--- config.mk ---
export PLATFORM = asap7
export DESIGN_NAME = apb_master_bridge
export DESIGN_NICKNAME = d
export VERILOG_FILES = /design/src/rtl/apb_pkg.sv /design/src/rtl/apb_timeout_cnt.sv /design/src/rtl/apb_master_bridge.sv
export SDC_FILE = /design/constraint.sdc
export NUM_CORES = 1
export LEC_CHECK = 0
export BUFFER_PORTS_ARGS = -buffer_cell BUFx4_ASAP7_75t_R
export CAP_MARGIN = 20
export CORE_MARGIN = 1
export CORE_UTILIZATION = 53
export CORNER = TC
export CTS_BUF_LIST = BUFx4_ASAP7_75t_R
export DETAILED_ROUTE_END_ITERATION = 10
export PLACE_DENSITY_LB_ADDON = 0.3
export SKIP_CTS_REPAIR_TIMING = 1
export SLEW_MARGIN = 20
export SYNTH_ARGS = -nofsm -noshare
export SYNTH_HDL_FRONTEND = slang
export SYNTH_SLANG_ARGS = --single-unit
--- constraint.sdc ---
# times in ps, capacitances in fF
create_clock -name ACLK_i -period 410 [get_ports ACLK_i]
set_input_delay 82 -clock ACLK_i [delete_from_list [all_inputs] [get_ports ACLK_i]]
set_output_delay 82 -clock ACLK_i [all_outputs]
set_load 5 [all_outputs]
--- src/rtl/apb_pkg.sv ---
// Shared types for the APB initiator bridge.
//   apb_mst_state_e : bridge FSM state encoding
//   apb_req_t       : latched request (write, addr, wdata) sized by the
//                     package width constants; instance widths must not
//                     exceed these.
package apb_pkg;
  localparam int APB_ADDR_WIDTH_DEF = 32;
  localparam int APB_DATA_WIDTH_DEF = 32;

  typedef enum logic [1:0] {
    ST_IDLE,
    ST_SETUP,
    ST_ACCESS,
    ST_RESP
  } apb_mst_state_e;

  typedef struct packed {
    logic                          write;
    logic [APB_ADDR_WIDTH_DEF-1:0] addr;
    logic [APB_DATA_WIDTH_DEF-1:0] wdata;
  } apb_req_t;
endpackage

--- src/rtl/apb_timeout_cnt.sv ---
// ACCESS-phase wait-state counter.
//   clk, rst : clock, async active-high reset
//   clr      : synchronous clear (start of a transfer)
//   en       : count one wait state
//   expired  : counter has reached TIMEOUT_CYCLES-1; constant 0 when
//              TIMEOUT_CYCLES is 0 (timeout disabled)
module apb_timeout_cnt #(
  parameter int TIMEOUT_CYCLES = 256
) (
  input  logic clk,
  input  logic rst,
  input  logic clr,
  input  logic en,
  output logic expired
);
  localparam int CW = (TIMEOUT_CYCLES > 0) ? $clog2(TIMEOUT_CYCLES + 1) : 1;

  generate
    if (TIMEOUT_CYCLES == 0) begin : g_off
      assign expired = 1'b0;
    end else begin : g_on
      logic [CW-1:0] cnt;
      always_ff @(posedge clk or posedge rst) begin
        if (rst)      cnt <= '0;
        else if (clr) cnt <= '0;
        else if (en)  cnt <= cnt + 1'b1;
      end
      assign expired = (cnt == CW'(TIMEOUT_CYCLES - 1));
    end
  endgenerate
endmodule

--- src/rtl/apb_master_bridge.sv ---
// Single-outstanding APB initiator: valid/ready request -> APB SETUP/ACCESS
// -> valid/ready response, with an optional ACCESS-phase timeout.
//   REQ_*  : request channel (accepted in IDLE only)
//   RSP_*  : response channel (held in RESP until RSP_READY_i)
//   P*     : APB initiator port
//   BUSY_o : high whenever a transfer or response is in flight
// All outputs come from registers or state decode; no input reaches an
// output combinationally.
module apb_master_bridge
  import apb_pkg::*;
#(
  parameter int APB_ADDR_WIDTH = 32,
  parameter int APB_DATA_WIDTH = 32,
  parameter int TIMEOUT_CYCLES = 256
) (
  input  logic                      ACLK_i,
  input  logic                      ARESET_i,
  input  logic                      REQ_VALID_i,
  output logic                      REQ_READY_o,
  input  logic                      REQ_WRITE_i,
  input  logic [APB_ADDR_WIDTH-1:0] REQ_ADDR_i,
  input  logic [APB_DATA_WIDTH-1:0] REQ_WDATA_i,
  output logic                      RSP_VALID_o,
  input  logic                      RSP_READY_i,
  output logic [APB_DATA_WIDTH-1:0] RSP_RDATA_o,
  output logic                      RSP_ERR_o,
  output logic                      RSP_TIMEOUT_o,
  output logic                      PSEL_o,
  output logic                      PENABLE_o,
  output logic                      PWRITE_o,
  output logic [APB_ADDR_WIDTH-1:0] PADDR_o,
  output logic [APB_DATA_WIDTH-1:0] PWDATA_o,
  input  logic [APB_DATA_WIDTH-1:0] PRDATA_i,
  input  logic                      PREADY_i,
  input  logic                      PSLVERR_i,
  output logic                      BUSY_o
);
  apb_mst_state_e state_q, state_d;
  apb_req_t       req_q;
  logic           req_ld, cnt_clr, cnt_en, rsp_ld, rsp_to, to_expired;

  apb_timeout_cnt #(.TIMEOUT_CYCLES(TIMEOUT_CYCLES)) u_to (
    .clk     (ACLK_i),
    .rst     (ARESET_i),
    .clr     (cnt_clr),
    .en      (cnt_en),
    .expired (to_expired)
  );

  always_ff @(posedge ACLK_i or posedge ARESET_i) begin
    if (ARESET_i) state_q <= ST_IDLE;
    else          state_q <= state_d;
  end

  always_comb begin
    state_d = state_q;
    req_ld  = 1'b0;
    cnt_clr = 1'b0;
    cnt_en  = 1'b0;
    rsp_ld  = 1'b0;
    rsp_to  = 1'b0;
    case (state_q)
      ST_IDLE: if (REQ_VALID_i) begin
        req_ld  = 1'b1;
        cnt_clr = 1'b1;
        state_d = ST_SETUP;
      end
      ST_SETUP: state_d = ST_ACCESS;
      ST_ACCESS: begin
        // PREADY has priority over a timeout in the same cycle
        if (PREADY_i) begin
          rsp_ld  = 1'b1;
          state_d = ST_RESP;
        end else if (to_expired) begin
          rsp_ld  = 1'b1;
          rsp_to  = 1'b1;
          state_d = ST_RESP;
        end else begin
          cnt_en = 1'b1;
        end
      end
      ST_RESP: if (RSP_READY_i) state_d = ST_IDLE;
      default: state_d = ST_IDLE;
    endcase
  end

  // Request register: write data is zeroed for reads so PWDATA reads as 0.
  always_ff @(posedge ACLK_i or posedge ARESET_i) begin
    if (ARESET_i) begin
      req_q <= '0;
    end else if (req_ld) begin
      req_q.write <= REQ_WRITE_i;
      req_q.addr  <= APB_ADDR_WIDTH_DEF'(REQ_ADDR_i);
      req_q.wdata <= REQ_WRITE_i ? APB_DATA_WIDTH_DEF'(REQ_WDATA_i) : '0;
    end
  end

  always_ff @(posedge ACLK_i or posedge ARESET_i) begin
    if (ARESET_i) begin
      RSP_RDATA_o   <= '0;
      RSP_ERR_o     <= 1'b0;
      RSP_TIMEOUT_o <= 1'b0;
    end else if (rsp_ld) begin
      RSP_ERR_o     <= rsp_to | PSLVERR_i;
      RSP_TIMEOUT_o <= rsp_to;
      RSP_RDATA_o   <= (!rsp_to && !PSLVERR_i && !req_q.write) ? PRDATA_i : '0;
    end
  end

  assign REQ_READY_o = (state_q == ST_IDLE);
  assign BUSY_o      = (state_q != ST_IDLE);
  assign PSEL_o      = (state_q == ST_SETUP) || (state_q == ST_ACCESS);
  assign PENABLE_o   = (state_q == ST_ACCESS);
  assign RSP_VALID_o = (state_q == ST_RESP);
  assign PWRITE_o    = req_q.write;
  assign PADDR_o     = APB_ADDR_WIDTH'(req_q.addr);
  assign PWDATA_o    = APB_DATA_WIDTH'(req_q.wdata);
endmodule

==> flow_summary.ini, run 1 <==
[clock_network]
numCtsBuffers = 9
insertion_delay_ps = 67
cts_max_level = 3
clockBufferDepth = 2
cts_tree = built
cts.sink_count = 110
root_buffer = BUFx4
cts.clk_slew.worst_paths_ps = 28

[routing]
ant_nets = 0
drcViolationCount = 0
wl_per_cell_microns = 1.90
drt_first_pass_iters = 4
drt_iter0_markers = 125
wirelength_microns = 1750
vias_per_cell = 6.37
vias = 5886

[layout]
antenna_cells = 0
final_cell_count_no_fill = 924
utilization = 0.735
syn_to_final_growth_pct = 36.0
final_area_sq_um = 105
nets = 934
final_layout_size_suffix_gt1_frac = 0.447
nFillCells = 729

[die]
chipWidth_microns = 14.1
start_util = 0.540
coreArea_sq_um = 143
die_y_microns = 14.1
num_io_pins = 207
die_area_sq_um = 198
rows = 44

[critical_path]
setup.worst_path.class = reg -> out
cp-start-kind = register
path_cells = INVx1, NAND2x1, INVx1, BUFx4
cp_max_fo = 10
cpMaxStageDelayCell = DFFASRHQNx1
cp_data_arrival_time_ps = 270
critPathBufInv = 3
required_ps = 328
cpMostUsedCell = INVx1
cp_top_family = flip-flops
crit_path_end_kind = output pin
cp_slowest_stage_delay_ps = 96

[logic_synthesis]
ys_ff_latch = 110
yosys_warnings = 1
synthCells = 535
yosysTopAreaCellShare = 0.539
syn-cell-area_sq_um = 77.3
synth_top_area_cell = DFFASRHQNx1
postSynthAreaPerCell_sq_um = 0.144
yosysSeqAreaShare = 0.539
ys_types = 23
ys_top_cells_by_area = DFFASRHQNx1 (54%), OA21x2 (8.7%), INVx1 (6.1%), OAI21x1 (5.9%), OA211x2 (5.3%)

[global_routing]
grtUsageTotal = 0.110
grt_pass1_vias = 5762
overflow = 0
grt_max_degree = 66
grt_pass1_wl_microns = 2780

[timing]
worstMarginPinSlew_ps = 200
clock.fmax_ghz = 2.84
rsz0062_at_grt = no
setup_viol = 0
setup_ws_ps = 57.5
whs_ps = 29.4
fin_crit_sh = 0.860
final_max_slew_viol_count = 0
hold_viol = 0
clock_skew_ps = 4.87
relSlewSlack = 0.374
tns_ps = 0
min_period_ps = 352

[placement]
place_area_sq_um = 104
dp_slack_ps = 107
dp.cells = 908
place.gp.congestion = 0.569
port_buffers = 206
place_hpwl_microns = 1330

[pwr]
ir_drop_mv = 3.98
leakage_nw = 77.1
power.density_nw_per_um2 = 17900
finalPower_mw = 1.88

[min_path]
hold_path_class = in -> reg

[job]
drv_cap = 0

[run_status]
outcome = complete, no violations
registers in the layout, indices dropped and copies added (netlist names):
name,cells
RSP_RDATA_o,32
PADDR_o,32
state_q,2
u_to.g_on.cnt,9
PWRITE_o,1
PWDATA_o,32
RSP_TIMEOUT_o,1
RSP_ERR_o,1
final timing paths:
check | start | depth (start not counted) | slack (ps) | endpoint
worst min-delay path | RSP_READY_i | 2 | 29 | state_q[1]$_DFFE_PP0P_
worst max register to register | state_q[1]$_DFFE_PP0P_ | 4 | 89 | PADDR_o[12]$_DFFE_PP0P_
min in group asynchronous | ARESET_i | 2 | 38 | PADDR_o[10]$_DFFE_PP0P_
max in group asynchronous | ARESET_i | 3 | 269 | u_to.g_on.cnt[8]$_DFFE_PP0P_
worst min register to register | RSP_ERR_o$_DFFE_PP0P_ | 1 | 58 | RSP_ERR_o$_DFFE_PP0P_
worst max-delay path | state_q[1]$_DFFE_PP0P_ | 4 | 58 | PENABLE_o
synthesized netlist by cell type:
master,instances
BUFx3,4
AO21x1,34
OR3x1,8
AOI21x1,4
OR4x1,4
OA31x2,1
AND2x2,3
BUFx2,35
INVx1,107
NOR3x1,1
AND3x1,37
OR5x1,2
OA21x2,66
TIEHIx1,1
NAND2x1,4
DFFASRHQNx1,110
OR2x2,35
NOR2x1,2
AND4x1,1
OA211x2,35
XOR2x2,1
AND3x2,1
OAI21x1,39
power by group:
group / switching [mW] / leakage, nW / internal, mW
clock: 0.100 / 1.74 / 0.0563
combinational: 0.570 / 56.3 / 0.520
sequential: 0.0911 / 19.1 / 0.540
cells by family (layout without fill, tap and decap cells):
group,Yosys count,count (layout),share of synthesized area
other,1,110,0.000566
AO/OA/AOI/OAI,179,179,0.246
AND/OR/NAND/NOR,98,98,0.114
buffers and inverters,146,338,0.0981
flip-flops,110,110,0.539
XOR/XNOR,1,1,0.00207
cells in the final DEF, fill, tap and decap left out:
cell type | synthesis | final
BUFx3 | 4 | 8
BUFx6f | 0 | 1
OR2x2 | 35 | 35
AO21x1 | 34 | 34
XOR2x2 | 1 | 1
OR3x1 | 8 | 8
OA211x2 | 35 | 35
NAND2x1 | 4 | 4
INVx4 | 0 | 2
TIEHIx1 | 1 | 110
DFFASRHQNx1 | 110 | 110
OA21x2 | 66 | 66
AND4x1 | 1 | 1
OR4x1 | 4 | 4
INVx3 | 0 | 1
BUFx4 | 0 | 218
INVx2 | 0 | 2
INVx1 | 107 | 106
NOR2x1 | 2 | 2
AND2x2 | 3 | 3
AND3x1 | 37 | 37
AND3x2 | 1 | 1
NOR3x1 | 1 | 1
AOI21x1 | 4 | 4
OR5x1 | 2 | 2
OA31x2 | 1 | 1
OAI21x1 | 39 | 39
layer usage:
layer | GRT usage | up-vias | wire (microns)
M2 | 0.223 | 3109 | 561
M4 | 0.0516 | 122 | 217
M5 | 0.0517 | 0 | 114
M1 | - | 2221 | -
M6 | 0 | 0 | 0
M7 | 0 | - | 0
M3 | 0.217 | 434 | 858
area by class of cell:
cell class,instances,area [sq um],area share
well taps,88,2.57,0.0244
repair buffers,215,21.9,0.208
clock inverters,4,0.292,0.00277
multi-input cells,278,28.0,0.266
tie cells,110,4.81,0.0458
inverters,107,4.71,0.0448
flip-flops and latches,110,41.7,0.397
clock buffers,12,1.22,0.0116
Note: power is estimated with default switching activity, not from simulation.
==> run 2, diff against run 1 <==
--- a/config.mk
+++ b/config.mk
@@ -8,9 +8,10 @@
 export BUFFER_PORTS_ARGS = -buffer_cell BUFx4_ASAP7_75t_R
 export CAP_MARGIN = 20
 export CORE_MARGIN = 1
-export CORE_UTILIZATION = 53
+export CORE_UTILIZATION = 50
 export CORNER = TC
 export CTS_BUF_LIST = BUFx4_ASAP7_75t_R
+export CTS_CLUSTER_SIZE = 12
 export DETAILED_ROUTE_END_ITERATION = 10
 export PLACE_DENSITY_LB_ADDON = 0.3
 export SKIP_CTS_REPAIR_TIMING = 1
==> run 2 against run 1 <==
Compared with the run above: largest power group unchanged; sequential share of layout area barely moved; wire length fell by 0.80%; die area rose by 5.1%; via count rose by 2.4%; combinational power barely moved; hold slack got worse by 0.64 ps; largest cell class unchanged.
==> flow_summary.ini, run 2 (synthesized netlist as in run 1, its figures left out) <==
[placement]
place.gp.congestion = 0.561
place_area_sq_um = 104
place_hpwl_microns = 1330
port_buffers = 206
dp_slack_ps = 82.6

[critical_path]
cpMaxStageDelayCell = DFFASRHQNx1
crit_path_end_kind = output pin
setup.worst_path.class = reg -> out
required_ps = 328
path_cells = INVx1, NAND2x1, INVx1, BUFx4
cp-start-kind = register
worst-r2r-setup-slack_ps = 76
r2r-end = RSP_RDATA_o[17]$_DFFE_PP0P_
cp_top_family = flip-flops
reg2reg_depth = 5
critPathBufInv = 3
timing.rr.start = u_to.g_on.cnt[3]$_DFFE_PP0P_
cp_data_arrival_time_ps = 268
cp_max_fo = 10
cpMostUsedCell = INVx1
cp_slowest_stage_delay_ps = 98

[routing]
vias_per_cell = 6.51
drt_iter0_markers = 144
drt_first_pass_iters = 3
wirelength_microns = 1740
ant_nets = 0
vias = 6030
drcViolationCount = 0
wl_per_cell_microns = 1.88

[global_routing]
grt_pass1_vias = 5750
overflow = 0
grt_pass1_wl_microns = 2780
grtUsageTotal = 0.102
grt_max_degree = 53

[min_path]
holdPathEnd = state_q[1]$_DFFE_PP0P_
hold_path_class = in -> reg
hold_path_depth = 2
hp-start = RSP_READY_i

[layout]
multiInputGateArea_sq_um = 28.0
regArea_sq_um = 41.7
final_layout_size_suffix_gt1_frac = 0.447
nets = 934
antenna_cells = 0
nFillCells = 784
layout_commonest_cell = BUFx4
utilization = 0.700
final_cell_mix = BUFx4 (216), DFFASRHQNx1 (110), TIEHIx1 (110)
final_area_sq_um = 105
syn_to_final_growth_pct = 36.0

[timing]
clock_skew_ps = 5.34
rsz0062_at_grt = no
hold_viol = 0
relSlewSlack = 0.451
setup_viol = 0
whs_ps = 28.7
tns_ps = 0
final_max_slew_viol_count = 0
min_period_ps = 350
setup_ws_ps = 60.4
clock.fmax_ghz = 2.86
fin_crit_sh = 0.853
worstMarginPinSlew_ps = 176

[die]
start_util = 0.515
num_io_pins = 207
rows = 45
die_area_sq_um = 208
die_y_microns = 14.4
coreArea_sq_um = 150
chipWidth_microns = 14.4

[clock_network]
insertion_delay_ps = 66
cts_max_level = 3
root_buffer = BUFx4
clockBufferDepth = 2
cts.clk_slew.worst_paths_ps = 30
cts.sink_count = 110
numCtsBuffers = 9
cts_tree = built

[pwr]
clkPwrFrac = 0.080
pwr-share-comb = 0.584
p_seq_frac = 0.336
leakage_nw = 77.0
ir_drop_mv = 4.29
power.density_nw_per_um2 = 17800
p_sw_mw = 0.762
switching_share = 0.407
p_int_mw = 1.11

[job]
drv_cap = 0

[run_status]
outcome = complete, no violations
## run 2: cell count changes in the layout (fill, tap and decap cells not counted), sizes merged
| cell | change |
|---|---|
| INV | +2 |
| BUF | -2 |
## run 2: area by class of cell
class,instances,share of cell area
Tie cell,110,0.0458
Inverter,107,0.0448
Timing Repair Buffer,215,0.209
Tap cell,90,0.0250
Sequential cell,110,0.397
Clock buffer,10,0.00970
Multi-Input combinational cell,278,0.266
Clock inverter,6,0.00374
## run 2: metal layers
metal  wire (microns)  vias to the layer above  track usage
M1                  -                     2221            -
M2                563                     3198        0.212
M3                804                      492        0.190
M4                251                      119       0.0564
M5                117                        0       0.0481
M6                  0                        0            0
M7                  0                        -            0
## run 2: stage by stage
stage	total power [mW]	instances
after floorplan	1.39	644
after global placement	1.72	910
after detailed placement	1.74	910
after CTS	1.88	926
after global routing	1.93	926
final	1.87	926
## run 2: power groups by stage
stage	Sequential [mW]	Clock, mW	Combinational [mW]
finish	0.629	0.150	1.09
global route	0.639	0.161	1.13
CTS	0.630	0.151	1.10
detailed placement	0.641	0	1.10
global placement	0.638	0	1.09
floorplan	0.624	0	0.765
## run 2: worst max-delay path by stage
stage | startpoint | to | slack [ps] | depth (start not counted)
floorplan | ARESET_i | PADDR_o[0]$_DFFE_PP0P_ | 34 | 1
global placement | u_to.g_on.cnt[3]$_DFFE_PP0P_ | RSP_RDATA_o[25]$_DFFE_PP0P_ | 90 | 5
detailed placement | u_to.g_on.cnt[3]$_DFFE_PP0P_ | RSP_RDATA_o[17]$_DFFE_PP0P_ | 83 | 5
CTS | state_q[1]$_DFFE_PP0P_ | PENABLE_o | 57 | 4
global route | state_q[1]$_DFFE_PP0P_ | PENABLE_o | 47 | 4
finish | state_q[1]$_DFFE_PP0P_ | PENABLE_o | 60 | 4
==> run 3, diff against run 2 <==
--- a/config.mk
+++ b/config.mk
@@ -13,6 +13,7 @@
 export CTS_BUF_LIST = BUFx4_ASAP7_75t_R
 export CTS_CLUSTER_SIZE = 12
 export DETAILED_ROUTE_END_ITERATION = 10
+export GPL_TIMING_DRIVEN = 0
 export PLACE_DENSITY_LB_ADDON = 0.3
 export SKIP_CTS_REPAIR_TIMING = 1
 export SLEW_MARGIN = 20
==> run 3 against run 2 <==
Compared with the run above: maximum frequency decreased by 7.6%; count of clock-buffer cells in the layout decreased by 1; power is 0.99% higher; cell area is 2.7% higher; critical path depth grew 1; combinational power about the same; sequential power fell by 1%; flip-flop and latch count did not move.
==> flow_summary.ini, run 3 (synthesized netlist as in run 1, its figures left out) <==
[run_status]
outcome = complete, no violations

[timing]
clock.fmax_ghz = 2.64
final_max_slew_viol_count = 0
clock_skew_ps = 4.78
hold_viol = 0
worstMarginPinSlew_ps = 106
min_period_ps = 378
fin_crit_sh = 0.923
whs_ps = 26.6
relSlewSlack = 0.667
rsz0062_at_grt = no
setup_viol = 0

[critical_path]
cp_max_fo = 19
setup.worst_path.class = reg -> out
cp-start-kind = register
required_ps = 328
crit_path_end_kind = output pin
cp_data_arrival_time_ps = 296

[routing]
wirelength_microns = 1810
drt_iter0_markers = 173
m2Wirelength_microns = 573
vias = 6050
ant_nets = 0
drcViolationCount = 0
vias_per_cell = 6.32
drt_first_pass_iters = 4
dr_wl_m3_microns = 870
wl_per_cell_microns = 1.89
m4WireLength_microns = 243

[die]
chipWidth_microns = 14.4
start_util = 0.515
rows = 45
die_y_microns = 14.4
coreArea_sq_um = 150
num_io_pins = 207
die_area_sq_um = 208

[clock_network]
cts.clk_slew.worst_paths_ps = 30
cts.sink_count = 110
clockBufferDepth = 2
insertion_delay_ps = 67
numCtsBuffers = 9
root_buffer = BUFx4
cts_tree = built
cts_max_level = 3

[placement]
port_buffers = 206
place_hpwl_microns = 1460
place.gp.congestion = 0.570

[global_routing]
overflow = 0
grt_pass1_vias = 5943
grt_max_degree = 44
grtUsageTotal = 0.106
grt_pass1_wl_microns = 2860

[pwr]
power.density_nw_per_um2 = 17500
leakage_nw = 81.3
ir_drop_mv = 3.83

[layout]
final_cell_mix = BUFx4 (215), DFFASRHQNx1 (110), TIEHIx1 (110)
utilization = 0.719
final_layout_size_suffix_gt1_frac = 0.468
syn_to_final_growth_pct = 39.8
layout_commonest_cell = BUFx4
antenna_cells = 0
nets = 965

[min_path]
hold_path_class = in -> async

[job]
drv_cap = 0
## run 3: cell count changes in the layout (fill, tap and decap cells not counted), sizes merged
cell / before / now
BUF: 225 / 255
INV: 113 / 114
## run 3: stage by stage
stage / setup WS (ps) / cells / total power [mW] / setup TNS [ps] / area [sq um]
floorplan: 34.4 / 644 / 1.39 / 0 / 82.1
finish: 31.8 / 957 / 1.89 / 0 / 108
global route: 15.5 / 957 / 1.95 / 0 / 108
CTS: -13.9 / 958 / 1.90 / -13.9 / 108
detailed placement: 65.0 / 942 / 1.76 / 0 / 107
global placement: -61.3 / 940 / 1.74 / -6237 / 106
## run 3: worst max-delay path, cell delays in order (launching register included)
cell and delay, ps:
DFFASRHQNx1 58, BUFx2 35, INVx1 23, NAND2x2 54, INVx1 18, BUFx4 35
## run 3: power breakdown
group          switching, mW  internal (mW)
clock network          0.105         0.0462
logic                  0.584          0.533
registers             0.0830          0.540
## run 3: final timing paths
kind	startpoint	to	slack (ps)	depth (start not counted)
max	state_q[1]$_DFFE_PP0P_	PENABLE_o	32	5
min	ARESET_i	PADDR_o[18]$_DFFE_PP0P_	27	2
max reg2reg	state_q[1]$_DFFE_PP0P_	RSP_RDATA_o[1]$_DFFE_PP0P_	105	6
min reg2reg	RSP_ERR_o$_DFFE_PP0P_	RSP_ERR_o$_DFFE_PP0P_	61	1
max in group asynchronous	ARESET_i	RSP_RDATA_o[25]$_DFFE_PP0P_	241	4
min in group ACLK_i	RSP_READY_i	state_q[1]$_DFFE_PP0P_	27	2
## run 3: metal layers
layer | GRT usage | share of wire | vias up
M7 | 0 | 0 | -
M1 | - | - | 2283
M3 | 0.209 | 0.48 | 457
M5 | 0.0495 | 0.065 | 2
M6 | 0 | 0 | 0
M4 | 0.0556 | 0.13 | 117
M2 | 0.213 | 0.32 | 3191
## run 3: area by class of cell
cell class	count	area (sq um)
fillers	776	42.2
flip-flops and latches	110	41.7
multi-input cells	278	28.0
repair buffers	208	21.9
tie cells	110	4.81
inverters	107	4.72
plain buffers	38	2.83
well taps	90	2.62
clock buffers	9	0.919
clock inverters	7	0.496
